### config.mk
export PLATFORM = asap7
export DESIGN_NAME = sync_pulse_multi_flat
export DESIGN_NICKNAME = d
export VERILOG_FILES = /design/src/rtl/sync_pkg.sv /design/src/rtl/sync_pulse_multi_if.sv /design/src/rtl/sync_filter_ch.sv /design/src/rtl/sync_pulse_multi.sv /design/src/flat_wrapper.sv
export SDC_FILE = /design/constraint.sdc
export NUM_CORES = 1
export LEC_CHECK = 0
export BUFFER_PORTS_ARGS = -buffer_cell BUFx2_ASAP7_75t_R
export CAP_MARGIN = 15
export CORE_MARGIN = 0.5
export CORE_UTILIZATION = 54
export CORNER = WC
export DETAILED_ROUTE_END_ITERATION = 8
export PLACE_DENSITY = 0.79
export SYNTH_ARGS = -nofsm -noshare
export SYNTH_HDL_FRONTEND = slang
export SYNTH_HIERARCHICAL = 1
export SYNTH_MINIMUM_KEEP_SIZE = 0
export SYNTH_SLANG_ARGS = --single-unit
### constraint.sdc
# times in ps, capacitances in fF
create_clock -name clk -period 250 [get_ports clk]
set_input_delay 37.5 -clock clk [delete_from_list [all_inputs] [get_ports clk]]
set_output_delay 37.5 -clock clk [all_outputs]
set_load 10 [all_outputs]
### src/rtl/sync_pkg.sv
// sync_pkg: edge-mode encodings and filter counter sizing shared by the input conditioner
package sync_pkg;
  localparam logic [1:0] EDGE_RISE = 2'b01;
  localparam logic [1:0] EDGE_FALL = 2'b10;
  localparam logic [1:0] EDGE_BOTH = 2'b11;
  function automatic int cnt_width(input int filt_len);
    return (filt_len > 2) ? $clog2(filt_len) : 1;
  endfunction
endpackage

### src/rtl/sync_pulse_multi_if.sv
// sync_pulse_multi_if: per-channel inputs and conditioned outputs of the multi-channel conditioner
interface sync_pulse_multi_if #(parameter int CH = 4);
  logic [CH-1:0] sig_i;
  logic [CH-1:0] clr_i;
  logic [CH-1:0] level_o;
  logic [CH-1:0] pulse_o;
  logic [CH-1:0] evt_o;
  logic irq_o;
  modport master(output sig_i, clr_i, input level_o, pulse_o, evt_o, irq_o);
  modport slave(input sig_i, clr_i, output level_o, pulse_o, evt_o, irq_o);
endinterface

### src/rtl/sync_filter_ch.sv
// sync_filter_ch: one channel of synchroniser, glitch filter, edge pulse and sticky event flag
module sync_filter_ch
  import sync_pkg::*;
#(
  parameter int SYNC_STAGES = 2,
  parameter int FILT_LEN = 4,
  parameter logic [1:0] EDGE_MODE = EDGE_BOTH
) (
  input  logic clk,
  input  logic rst,
  input  logic sig_i,
  input  logic clr_i,
  output logic level_o,
  output logic pulse_o,
  output logic evt_o
);
  localparam int CW = cnt_width(FILT_LEN);
  localparam logic [CW-1:0] CNT_MAX = CW'(FILT_LEN - 1);
  (* ASYNC_REG = "TRUE" *) logic [SYNC_STAGES-1:0] sync_q;
  logic [SYNC_STAGES-1:0] sync_d;
  logic [CW-1:0] cnt_q, cnt_d;
  logic level_q, level_d, pulse_q, pulse_d, evt_q, evt_d;
  logic sync_s, diff, accept;
  always_comb begin
    sync_d = {sync_q[SYNC_STAGES-2:0], sig_i};
    sync_s = sync_q[SYNC_STAGES-1];
    diff = sync_s != level_q;
    accept = diff && (cnt_q == CNT_MAX);
    cnt_d = (diff && !accept) ? cnt_q + 1'b1 : '0;
    level_d = accept ? sync_s : level_q;
    pulse_d = accept && (sync_s ? EDGE_MODE[0] : EDGE_MODE[1]);
    // A pulse arriving together with a clear keeps the flag set
    evt_d = pulse_q || (evt_q && !clr_i);
  end
  always_ff @(posedge clk or posedge rst) begin
    if (rst) begin
      sync_q <= '0;
      cnt_q <= '0;
      level_q <= 1'b0;
      pulse_q <= 1'b0;
      evt_q <= 1'b0;
    end else begin
      sync_q <= sync_d;
      cnt_q <= cnt_d;
      level_q <= level_d;
      pulse_q <= pulse_d;
      evt_q <= evt_d;
    end
  end
  assign level_o = level_q;
  assign pulse_o = pulse_q;
  assign evt_o = evt_q;
endmodule

### src/rtl/sync_pulse_multi.sv
// sync_pulse_multi: CH independent async-input conditioners with an OR-ed event interrupt
module sync_pulse_multi
  import sync_pkg::*;
#(
  parameter int CH = 4,
  parameter int SYNC_STAGES = 2,
  parameter int FILT_LEN = 4,
  parameter logic [1:0] EDGE_MODE = EDGE_BOTH
) (
  input logic clk,
  input logic rst,
  sync_pulse_multi_if.slave bus
);
  if (CH < 1 || SYNC_STAGES < 2 || FILT_LEN < 1 || EDGE_MODE == 2'b00) begin : g_bad_param
    $fatal(1, "sync_pulse_multi: illegal parameter set");
  end
  logic [CH-1:0] level, pulse, evt;
  for (genvar i = 0; i < CH; i++) begin : g_ch
    sync_filter_ch #(
      .SYNC_STAGES(SYNC_STAGES),
      .FILT_LEN(FILT_LEN),
      .EDGE_MODE(EDGE_MODE)
    ) u_ch (
      .clk(clk),
      .rst(rst),
      .sig_i(bus.sig_i[i]),
      .clr_i(bus.clr_i[i]),
      .level_o(level[i]),
      .pulse_o(pulse[i]),
      .evt_o(evt[i])
    );
  end
  assign bus.level_o = level;
  assign bus.pulse_o = pulse;
  assign bus.evt_o = evt;
  assign bus.irq_o = |evt;
endmodule

### src/flat_wrapper.sv
// flat-port wrapper written by rule: the top's interface ports become plain ports
module sync_pulse_multi_flat import sync_pkg::*;
#(
  parameter int CH = 4,
  parameter int SYNC_STAGES = 2,
  parameter int FILT_LEN = 4,
  parameter logic [1:0] EDGE_MODE = EDGE_BOTH
)
  (clk, rst, bus_sig_i, bus_clr_i, bus_level_o, bus_pulse_o, bus_evt_o, bus_irq_o);
  sync_pulse_multi_if #(.CH(CH)) bus_i ();
  input logic clk;
  input logic rst;
  input wire logic [$bits(bus_i.sig_i)-1:0] bus_sig_i;
  input wire logic [$bits(bus_i.clr_i)-1:0] bus_clr_i;
  output wire logic [$bits(bus_i.level_o)-1:0] bus_level_o;
  output wire logic [$bits(bus_i.pulse_o)-1:0] bus_pulse_o;
  output wire logic [$bits(bus_i.evt_o)-1:0] bus_evt_o;
  output wire logic [$bits(bus_i.irq_o)-1:0] bus_irq_o;
  assign bus_i.sig_i = bus_sig_i;
  assign bus_i.clr_i = bus_clr_i;
  assign bus_level_o = bus_i.level_o;
  assign bus_pulse_o = bus_i.pulse_o;
  assign bus_evt_o = bus_i.evt_o;
  assign bus_irq_o = bus_i.irq_o;
  sync_pulse_multi #(.CH(CH), .SYNC_STAGES(SYNC_STAGES), .FILT_LEN(FILT_LEN), .EDGE_MODE(EDGE_MODE)) u_core (.clk(clk), .rst(rst), .bus(bus_i));
endmodule
==> results of run 1 <==
## stage by stage
| stage | instances | instance area [um^2] |
|---|---|---|
| global placement | 177 | 20.1 |
| floorplan | 113 | 17.1 |
| detailed placement | 177 | 20.1 |
| finish | 216 | 24.0 |
| global route | 216 | 24.0 |
| CTS | 207 | 23.1 |
## Yosys cell counts
cell,n
DFFASRHQNx1,28
INVx1,20
AND2x2,12
XOR2x1,8
AOI21x1,4
NOR2x1,4
OA21x2,4
OAI21x1,4
TIEHIx1,4
OR4x1,1
## sequential cells by signal, summed over array words and instances (netlist names)
register                  count
u_core/g_ch.u_ch/pulse_o      4
u_core/g_ch.u_ch/sync_q       8
u_core/g_ch.u_ch/evt_o        4
u_core/g_ch.u_ch/level_o      4
u_core/g_ch.u_ch/cnt_q        8
## timing repair
action / CTS / global route
endpoints found under the setup margin: 13 / 13
gates resized for setup: 36 / 7
setup buffers: 10 / 6
hold buffers: 17 / 3
pin swaps: 1 / 1
hold endpoints to repair: 36 / 3
## worst reg2reg max path, stage delays in order, from the launching register on
cell	delay, ps
DFFASRHQNx1	111
BUFx3	39
BUFx6f	26
XOR2x1	23
AND2x2	37
## final cells by class
cell class                      instances  share of cell area
Multi-Input combinational cell         37               0.178
Tie cell                               28              0.0511
Clock buffer                            3             0.00912
Tap cell                               38              0.0462
Sequential cell                        28               0.443
Inverter                               20              0.0413
Timing Repair Buffer                   62               0.232
## logic make-up (layout without fill, tap and decap cells)
group           Yosys count  after routing  share of synthesized area
flops                    28             28                      0.667
simple gates             17             17                     0.0944
compound gates           12             12                     0.0843
buf+inv                  20             85                     0.0550
other cells               4             28                     0.0110
xor+xnor                  8              8                     0.0880
## per-layer routing
layer / routed length (um) / vias to the layer above / track usage
M7: 0 / - / 0
M6: 0 / 0 / 0
M5: 8 / 0 / 0.0250
M4: 33 / 13 / 0.0263
M3: 190 / 79 / 0.204
M2: 89 / 594 / 0.170
M1: - / 395 / -
## power breakdown
| part | total (mW) | switching (mW) | internal [mW] |
|---|---|---|---|
| registers | 0.153 | 0.0283 | 0.125 |
| logic | 0.239 | 0.126 | 0.113 |
| clock network | 0.0374 | 0.0277 | 0.00978 |
| total | 0.430 | 0.182 | 0.248 |
## worst min-delay path by stage
stage	from	endpoint	depth (start not counted)
final	rst	u_core/g_ch[0].u_ch/evt_o$_DFF_PP0_	3
after global routing	bus_sig_i[3]	u_core/g_ch[3].u_ch/sync_q[0]$_DFF_PP0_	3
after CTS	rst	u_core/g_ch[0].u_ch/level_o$_DFFE_PP0P_	3
after detailed placement	bus_sig_i[2]	u_core/g_ch[2].u_ch/sync_q[0]$_DFF_PP0_	1
after global placement	bus_sig_i[1]	u_core/g_ch[1].u_ch/sync_q[0]$_DFF_PP0_	1
after floorplan	bus_sig_i[0]	u_core/g_ch[0].u_ch/sync_q[0]$_DFF_PP0_	0
==> impl_metrics.tcl, run 1 <==
set metrics [dict create \
    p_per_area_mw_per_mm2 17900 \
    place_ws_ps -19.8 \
    yosysTopAreaCell "DFFASRHQNx1" \
    cp.depth 3 \
    clock-sinks 28 \
    mostFrequentLayoutCells "BUFx2, DFFASRHQNx1, TIEHIx1, INVx1, BUFx6f" \
    die-area_um2 41.3 \
    cp_num_buf_inv 2 \
    syn_area_per_cell_um2 0.179 \
    reg2reg_depth 4 \
    syn_inst 89 \
    die_height_um 6.43 \
    crit_slowest_cell "DFFASRHQNx1" \
    drc 0 \
    p_total_uw 430 \
    wire_per_inst_um 1.49 \
    synth_cell_type_count 10 \
    utilization 0.875 \
    p_leak_nw 265 \
    core_um2 27.4 \
    cap_viol_max_count 0 \
    tritoncts "done" \
    clockBufferDepth 2 \
    crit_start "u_core/g_ch[0].u_ch/evt_o$_DFF_PP0_" \
    critPathMaxStageDelay_ps 115 \
    cts_inserted_buffers 3 \
    fmax_mhz 2790 \
    cp-end-kind "output port" \
    cp-start-kind "register" \
    track_usage 0.0876 \
    dp_hpwl_um 173 \
    setup_ws_ps -109 \
    fin_crit_sh 1.43 \
    setup_tns_ps -640 \
    seqCellArea_um2 10.6 \
    gp_congestion 0.481 \
    r2r_start "u_core/g_ch[3].u_ch/level_o$_DFFE_PP0P_" \
    whs_ps 3.53 \
    peakVddDrop_v 0.0138 \
    final_common_cell "BUFx2" \
    slew_headroom 0.698 \
    synth_area_leaders "DFFASRHQNx1, XOR2x1, AND2x2" \
    yosysTopAreaCellShare 0.667 \
    drtIter0Drc 9 \
    path_cells "INVx3 -> OR4x2 -> BUFx6f" \
    ant_nets 0 \
    vias 1081 \
    violations "setup timing" \
    cts_root_buffer "BUFx2" \
    finalNetCount 190 \
    fin_skew_ps 7.54 \
    worst-r2r-setup-slack_ps -3 \
    clock_latency_ps 75 \
    firstDrtPassIters 3 \
    mappedNetlistArea_um2 15.9 \
    rsz0062_at_grt "yes" \
    setup_viol 16 \
    hold_path_class "in2async" \
    grt_remaining_overflow 0 \
    area_growth_pct 50.8 \
    die_width_um 6.43 \
    grt_pass1_vias 1027 \
    start_util 0.580 \
    status "finished with violations" \
    regToRegEndpoint "u_core/g_ch[3].u_ch/cnt_q[0]$_DFF_PP0_" \
    port_buffers 22 \
    multi_input_area_um2 4.26 \
    crit_arrival_ps 321 \
    ys_ff_latch 28 \
    htree_levels 1 \
    endpoint "bus_irq_o" \
    clkTransAtPathRegs_ps 65 \
    grt_pass1_wl_um 447 \
    required_ps 213 \
    num_rows 19 \
    cp_max_fo 2 \
    crit_family "flip-flops" \
    wirelength_um 321 \
    synth_seq_area_share 0.667 \
    vias_per_cell 5.00 \
    fillers 94 \
    worstMarginPinSlew_ps 96.6 \
    diodes 0 \
    final_max_slew_viol_count 0 \
    yosysWarnings 37 \
    min_period_ps 359 \
    grt_max_degree 15 \
    drive_gt1_frac 0.483 \
    ios 23 \
    worstSetupPathType "reg2out" \
    final_hold_viol_count 0 \
]
No activity file was read; power rests on OpenSTA's default activity.
==> inputs of run 2 (changes only) <==
--- a/config.mk
+++ b/config.mk
@@ -7,6 +7,7 @@
 export LEC_CHECK = 0
 export BUFFER_PORTS_ARGS = -buffer_cell BUFx2_ASAP7_75t_R
 export CAP_MARGIN = 15
+export CORE_ASPECT_RATIO = 1.5
 export CORE_MARGIN = 0.5
 export CORE_UTILIZATION = 54
 export CORNER = WC
@@ -17,3 +18,4 @@
 export SYNTH_HIERARCHICAL = 1
 export SYNTH_MINIMUM_KEEP_SIZE = 0
 export SYNTH_SLANG_ARGS = --single-unit
+export TNS_END_PERCENT = 1
==> run 2 against run 1 <==
- the flow still finishes with violations (setup timing)
- critical path depth did not move
- critical path type unchanged
- count of clock-buffer cells in the layout rose by 1
- fmax rose by 2.2%
- critical endpoint unchanged
- worst hold slack improved by 4.6 ps
- largest cell class unchanged
- power fell by 2.3%
- sequential power rose by 3%
- core utilization fell by 3.8 points
==> impl_metrics.tcl, run 2 (synthesized netlist as in run 1, its figures left out) <==
set metrics [dict create \
    status "finished with violations" \
    fin_skew_ps 8.04 \
    cts_root_buffer "BUFx2" \
    required_ps 213 \
    fillers 109 \
    cap_viol_max_count 0 \
    drc 0 \
    ios 23 \
    vias_per_cell 4.50 \
    cp_max_fo 2 \
    worstSetupPathType "reg2out" \
    critPathMaxStageDelay_ps 111 \
    grt_remaining_overflow 0 \
    grt_max_degree 16 \
    vias 981 \
    path_cells "INVx3 -> OR4x2 -> BUFx6f" \
    fmax_mhz 2850 \
    die_width_um 5.43 \
    num_rows 24 \
    rsz0062_at_grt "yes" \
    core_um2 28.3 \
    cp-end-kind "output port" \
    peakVddDrop_v 0.00672 \
    clock-sinks 28 \
    wire_per_inst_um 1.18 \
    mostFrequentLayoutCells "BUFx2, DFFASRHQNx1, TIEHIx1, INVx1, BUFx6f" \
    worstMarginPinSlew_ps 90.8 \
    grt_pass1_vias 985 \
    dp.cells 187 \
    stdcell_count 218 \
    setup_viol 13 \
    clockBufferDepth 2 \
    worstHoldStart "bus_clr_i[3]" \
    setup_ws_ps -101 \
    violations "setup timing" \
    p_per_area_mw_per_mm2 17700 \
    crit_slowest_cell "DFFASRHQNx1" \
    diodes 0 \
    top_regs "u_core/g_ch.u_ch/cnt_q x8, u_core/g_ch.u_ch/sync_q x8" \
    whs_ps 8.10 \
    clock_latency_ps 75 \
    final_max_slew_viol_count 0 \
    clkTransAtPathRegs_ps 67 \
    final_hold_viol_count 0 \
    hold_depth 4 \
    die-area_um2 41.5 \
    start_util 0.561 \
    p_total_uw 421 \
    cp-start-kind "register" \
    finalNetCount 181 \
    r2r_start "u_core/g_ch[0].u_ch/level_o$_DFFE_PP0P_" \
    hold_path_end "u_core/g_ch[3].u_ch/evt_o$_DFF_PP0_" \
    area_growth_pct 49.0 \
    setup_tns_ps -743 \
    fin_crit_sh 1.40 \
    hold_path_class "in2reg" \
    final_common_cell "BUFx2" \
    slew_headroom 0.716 \
    port_buffers 22 \
    die_height_um 7.65 \
    track_usage 0.0794 \
    reg2reg_depth 2 \
    firstDrtPassIters 2 \
    tritoncts "done" \
    drtIter0Drc 9 \
    dp_hpwl_um 169 \
    htree_levels 1 \
    gp_congestion 0.480 \
    p_leak_nw 254 \
    drive_gt1_frac 0.459 \
    regToRegEndpoint "u_core/g_ch[0].u_ch/cnt_q[0]$_DFF_PP0_" \
    cts_inserted_buffers 3 \
    ant_nets 0 \
    wirelength_um 257 \
    worst-r2r-setup-slack_ps 21 \
    crit_arrival_ps 314 \
    grt_pass1_wl_um 399 \
    min_period_ps 351 \
]
run 2: cell count changes in the layout (fill, tap and decap cells not counted):
cell and delta:
BUFx3 -1, BUFx8 +1, BUFx2 -7, BUFx6f -1
run 2: power breakdown:
group	total [mW]	leakage, nW	switching, mW	internal (mW)
clock network	0.0485	6.13	0.0282	0.0203
registers	0.158	62.9	0.0327	0.125
logic	0.214	185	0.114	0.100
run 2: what timing repair did:
| item | 4_1_cts | 5_1_grt |
|---|---|---|
| pin swaps | 1 | 1 |
| gates resized for setup | 34 | 6 |
| hold endpoints to repair | 36 | 4 |
| hold buffers | 19 | 4 |
| endpoints found under the setup margin | 13 | 13 |
| setup buffers | 1 | 3 |
run 2: per-stage QoR:
stage	cell area, um^2	worst slack [ps]	utilization
final	23.7	-101	0.836
after global routing	23.7	-111	0.836
after CTS	23.1	-100	0.813
after detailed placement	20.4	-23.0	0.719
after global placement	20.4	-17.8	0.719
after floorplan	17.1	-31.2	-
run 2: how the worst max path moves through the flow:
stage	startpoint	cells past startpoint	slack (ps)	endpoint
detailed placement	u_core/g_ch[2].u_ch/evt_o$_DFF_PP0_	3	-23	bus_irq_o
finish	u_core/g_ch[3].u_ch/evt_o$_DFF_PP0_	3	-101	bus_irq_o
floorplan	u_core/g_ch[2].u_ch/evt_o$_DFF_PP0_	2	-31	bus_irq_o
global placement	u_core/g_ch[2].u_ch/evt_o$_DFF_PP0_	3	-18	bus_irq_o
CTS	u_core/g_ch[1].u_ch/evt_o$_DFF_PP0_	3	-100	bus_irq_o
global route	u_core/g_ch[3].u_ch/evt_o$_DFF_PP0_	3	-111	bus_irq_o
run 2: final cells by class:
type / instances / area [um^2] / share of cell area
flip-flops and latches: 28 / 10.6 / 0.448
repair buffers: 53 / 4.83 / 0.204
multi-input cells: 37 / 4.26 / 0.180
well taps: 48 / 1.40 / 0.0590
tie cells: 28 / 1.22 / 0.0517
inverters: 20 / 0.991 / 0.0418
clock buffers: 4 / 0.394 / 0.0166
run 2: worst max-delay path, delay by kind of cell (launching register included):
kind | cells | cell delay, ps
simple gates | 1 | 73
flops | 1 | 111
buf+inv | 2 | 55
run 2: per-layer routing:
layer / GRT usage / vias up / part of all wire / routed length (um)
M4: 0.0171 / 9 / 0.082 / 21
M1: - / 375 / - / -
M3: 0.180 / 55 / 0.60 / 154
M7: 0 / - / 0 / 0
M5: 0.0302 / 0 / 0.023 / 6
M2: 0.155 / 542 / 0.29 / 74
M6: 0 / 0 / 0 / 0
==> inputs of run 3 (changes only) <==
--- a/config.mk
+++ b/config.mk
@@ -7,7 +7,7 @@
 export LEC_CHECK = 0
 export BUFFER_PORTS_ARGS = -buffer_cell BUFx2_ASAP7_75t_R
 export CAP_MARGIN = 15
-export CORE_ASPECT_RATIO = 1.5
+export CORE_ASPECT_RATIO = 1.25
 export CORE_MARGIN = 0.5
 export CORE_UTILIZATION = 54
 export CORNER = WC
==> run 3 against run 2 <==
- the flow still finishes with violations (setup timing)
- largest cell class unchanged
- cell area shrank 2.5%
- critical path depth is the same
- fmax grew 0.13%
- register-to-register slack gained 2 ps
- count of clock-buffer cells in the layout shrank 1
- worst hold slack lost 3.3 ps
- non-clock buffer count shrank 4
- highest routed layer unchanged
- combinational power is essentially flat
- sequential power is essentially flat
==> impl_metrics.tcl, run 3 (synthesized netlist as in run 1, its figures left out) <==
set metrics [dict create \
    peakVddDrop_v 0.0126 \
    grt_max_degree 15 \
    critPathMaxStageDelay_ps 110 \
    fin_skew_ps 0.763 \
    fin_crit_sh 1.40 \
    vias 960 \
    cts_inserted_buffers 3 \
    wirelength_um 236 \
    violations "setup timing" \
    final_max_slew_viol_count 0 \
    htree_levels 1 \
    drc 0 \
    grt_pass1_wl_um 384 \
    grt_pass1_vias 936 \
    drtIter0Drc 23 \
    vias_per_cell 4.59 \
    cp-end-kind "output port" \
    die_height_um 7.07 \
    rsz0062_at_grt "yes" \
    tritoncts "done" \
    min_period_ps 351 \
    final_hold_viol_count 0 \
    final_common_cell "BUFx2" \
    area_growth_pct 45.4 \
    drive_gt1_frac 0.442 \
    dp_hpwl_um 162 \
    grt_remaining_overflow 0 \
    p_int_uw 233 \
    crit_slowest_cell "DFFASRHQNx1" \
    die_width_um 5.85 \
    top_regs "u_core/g_ch.u_ch/cnt_q x8, u_core/g_ch.u_ch/sync_q x8" \
    crit_family "flip-flops" \
    worstMarginPinSlew_ps 97.8 \
    cp_max_fo 2 \
    cts_root_buffer "BUFx2" \
    whs_ps 4.78 \
    num_rows 22 \
    cap_viol_max_count 0 \
    path_cells "INVx3 -> OR4x2 -> BUFx6f" \
    diodes 0 \
    fmax_mhz 2850 \
    setup_ws_ps -101 \
    clock_latency_ps 73 \
    place_area_um2 20.3 \
    p_seq_frac 0.388 \
    required_ps 213 \
    p_per_area_mw_per_mm2 17500 \
    gp_congestion 0.478 \
    ant_nets 0 \
    place_ws_ps -19.1 \
    crit_arrival_ps 313 \
    slew_headroom 0.694 \
    clkTransAtPathRegs_ps 64 \
    combPwrFrac 0.521 \
    mostFrequentLayoutCells "BUFx2, DFFASRHQNx1, TIEHIx1, INVx1, BUFx6f" \
    wire_per_inst_um 1.13 \
    p_sw_frac 0.423 \
    status "finished with violations" \
    utilization 0.810 \
    hold_path_class "in2reg" \
    finalNetCount 177 \
    track_usage 0.0730 \
    design_area_um2 23.1 \
    clkPwrFrac 0.091 \
    clock-sinks 28 \
    worstSetupPathType "reg2out" \
    cp_num_buf_inv 2 \
    cp-start-kind "register" \
    clockBufferDepth 2 \
    core_um2 28.5 \
    port_buffers 22 \
    setup_viol 13 \
    firstDrtPassIters 3 \
    start_util 0.557 \
    die-area_um2 41.4 \
    p_leak_nw 245 \
    switching_power_uw 171 \
    ios 23 \
]
[run 3: cell count changes in the layout (fill, tap and decap cells not counted)]
cell,delta
BUFx2,-4
BUFx8,-1
[run 3: through the flow]
stage          power [mW]  instances  setup TNS, ps
2_1_floorplan       0.302        113          -31.2
3_5_place_dp        0.336        183          -19.1
3_3_place_gp        0.332        183          -17.7
6_report            0.405        209           -657
4_1_cts             0.400        204           -677
5_1_grt             0.417        209           -788
[run 3: power groups by stage]
stage	combinational [mW]	clock (mW)	sequential, mW
after floorplan	0.144	0	0.158
after global placement	0.173	0	0.159
after detailed placement	0.176	0	0.160
after CTS	0.205	0.0377	0.157
after global routing	0.217	0.0397	0.160
final	0.211	0.0368	0.157
[run 3: final timing paths]
kind                                                               from                                       to  slack [ps]  cells past startpoint
worst min-delay path                                       bus_sig_i[3]  u_core/g_ch[3].u_ch/sync_q[0]$_DFF_PP0_           5                      3
max in group asynchronous                                           rst  u_core/g_ch[1].u_ch/level_o$_DFFE_PP0P_         180                      4
worst min register to register  u_core/g_ch[1].u_ch/sync_q[0]$_DFF_PP0_  u_core/g_ch[1].u_ch/sync_q[1]$_DFF_PP0_          66                      1
worst max register to register   u_core/g_ch[3].u_ch/cnt_q[0]$_DFF_PP0_  u_core/g_ch[3].u_ch/level_o$_DFFE_PP0P_          23                      2
min in group asynchronous                                           rst   u_core/g_ch[2].u_ch/cnt_q[1]$_DFF_PP0_          30                      4
worst max-delay path                u_core/g_ch[2].u_ch/evt_o$_DFF_PP0_                                bus_irq_o        -101                      3
[run 3: worst reg2reg max path: stages, from the launching register on]
cell         delay, ps
DFFASRHQNx1        128
OA21x2              55
AOI21x1             22
[run 3: layout make-up]
type                            count  area (um^2)
Inverter                           20        0.991
Fill cell                         113         5.42
Multi-Input combinational cell     37         4.26
Timing Repair Buffer               49         4.53
Tie cell                           28         1.22
Clock buffer                        3        0.219
Tap cell                           44         1.28
Sequential cell                    28         10.6
[run 3: what timing repair did]
| item | CTS | global route |
|---|---|---|
| hold buffers | 17 | 4 |
| resized for setup | 34 | 6 |
| hold endpoints to repair | 36 | 4 |
| cloned | 0 | 0 |
| pin swaps | 0 | 0 |
| setup buffers | 1 | 1 |
| endpoints found under the setup margin | 13 | 13 |
[run 3: metal layers]
layer  track usage  up-vias  wire [um]
M5          0.0282        0          6
M2           0.150      519         71
M7               0        -          0
M4          0.0246       10         20
M3           0.155       62        137
M6               0        0          0
M1               -      369          -
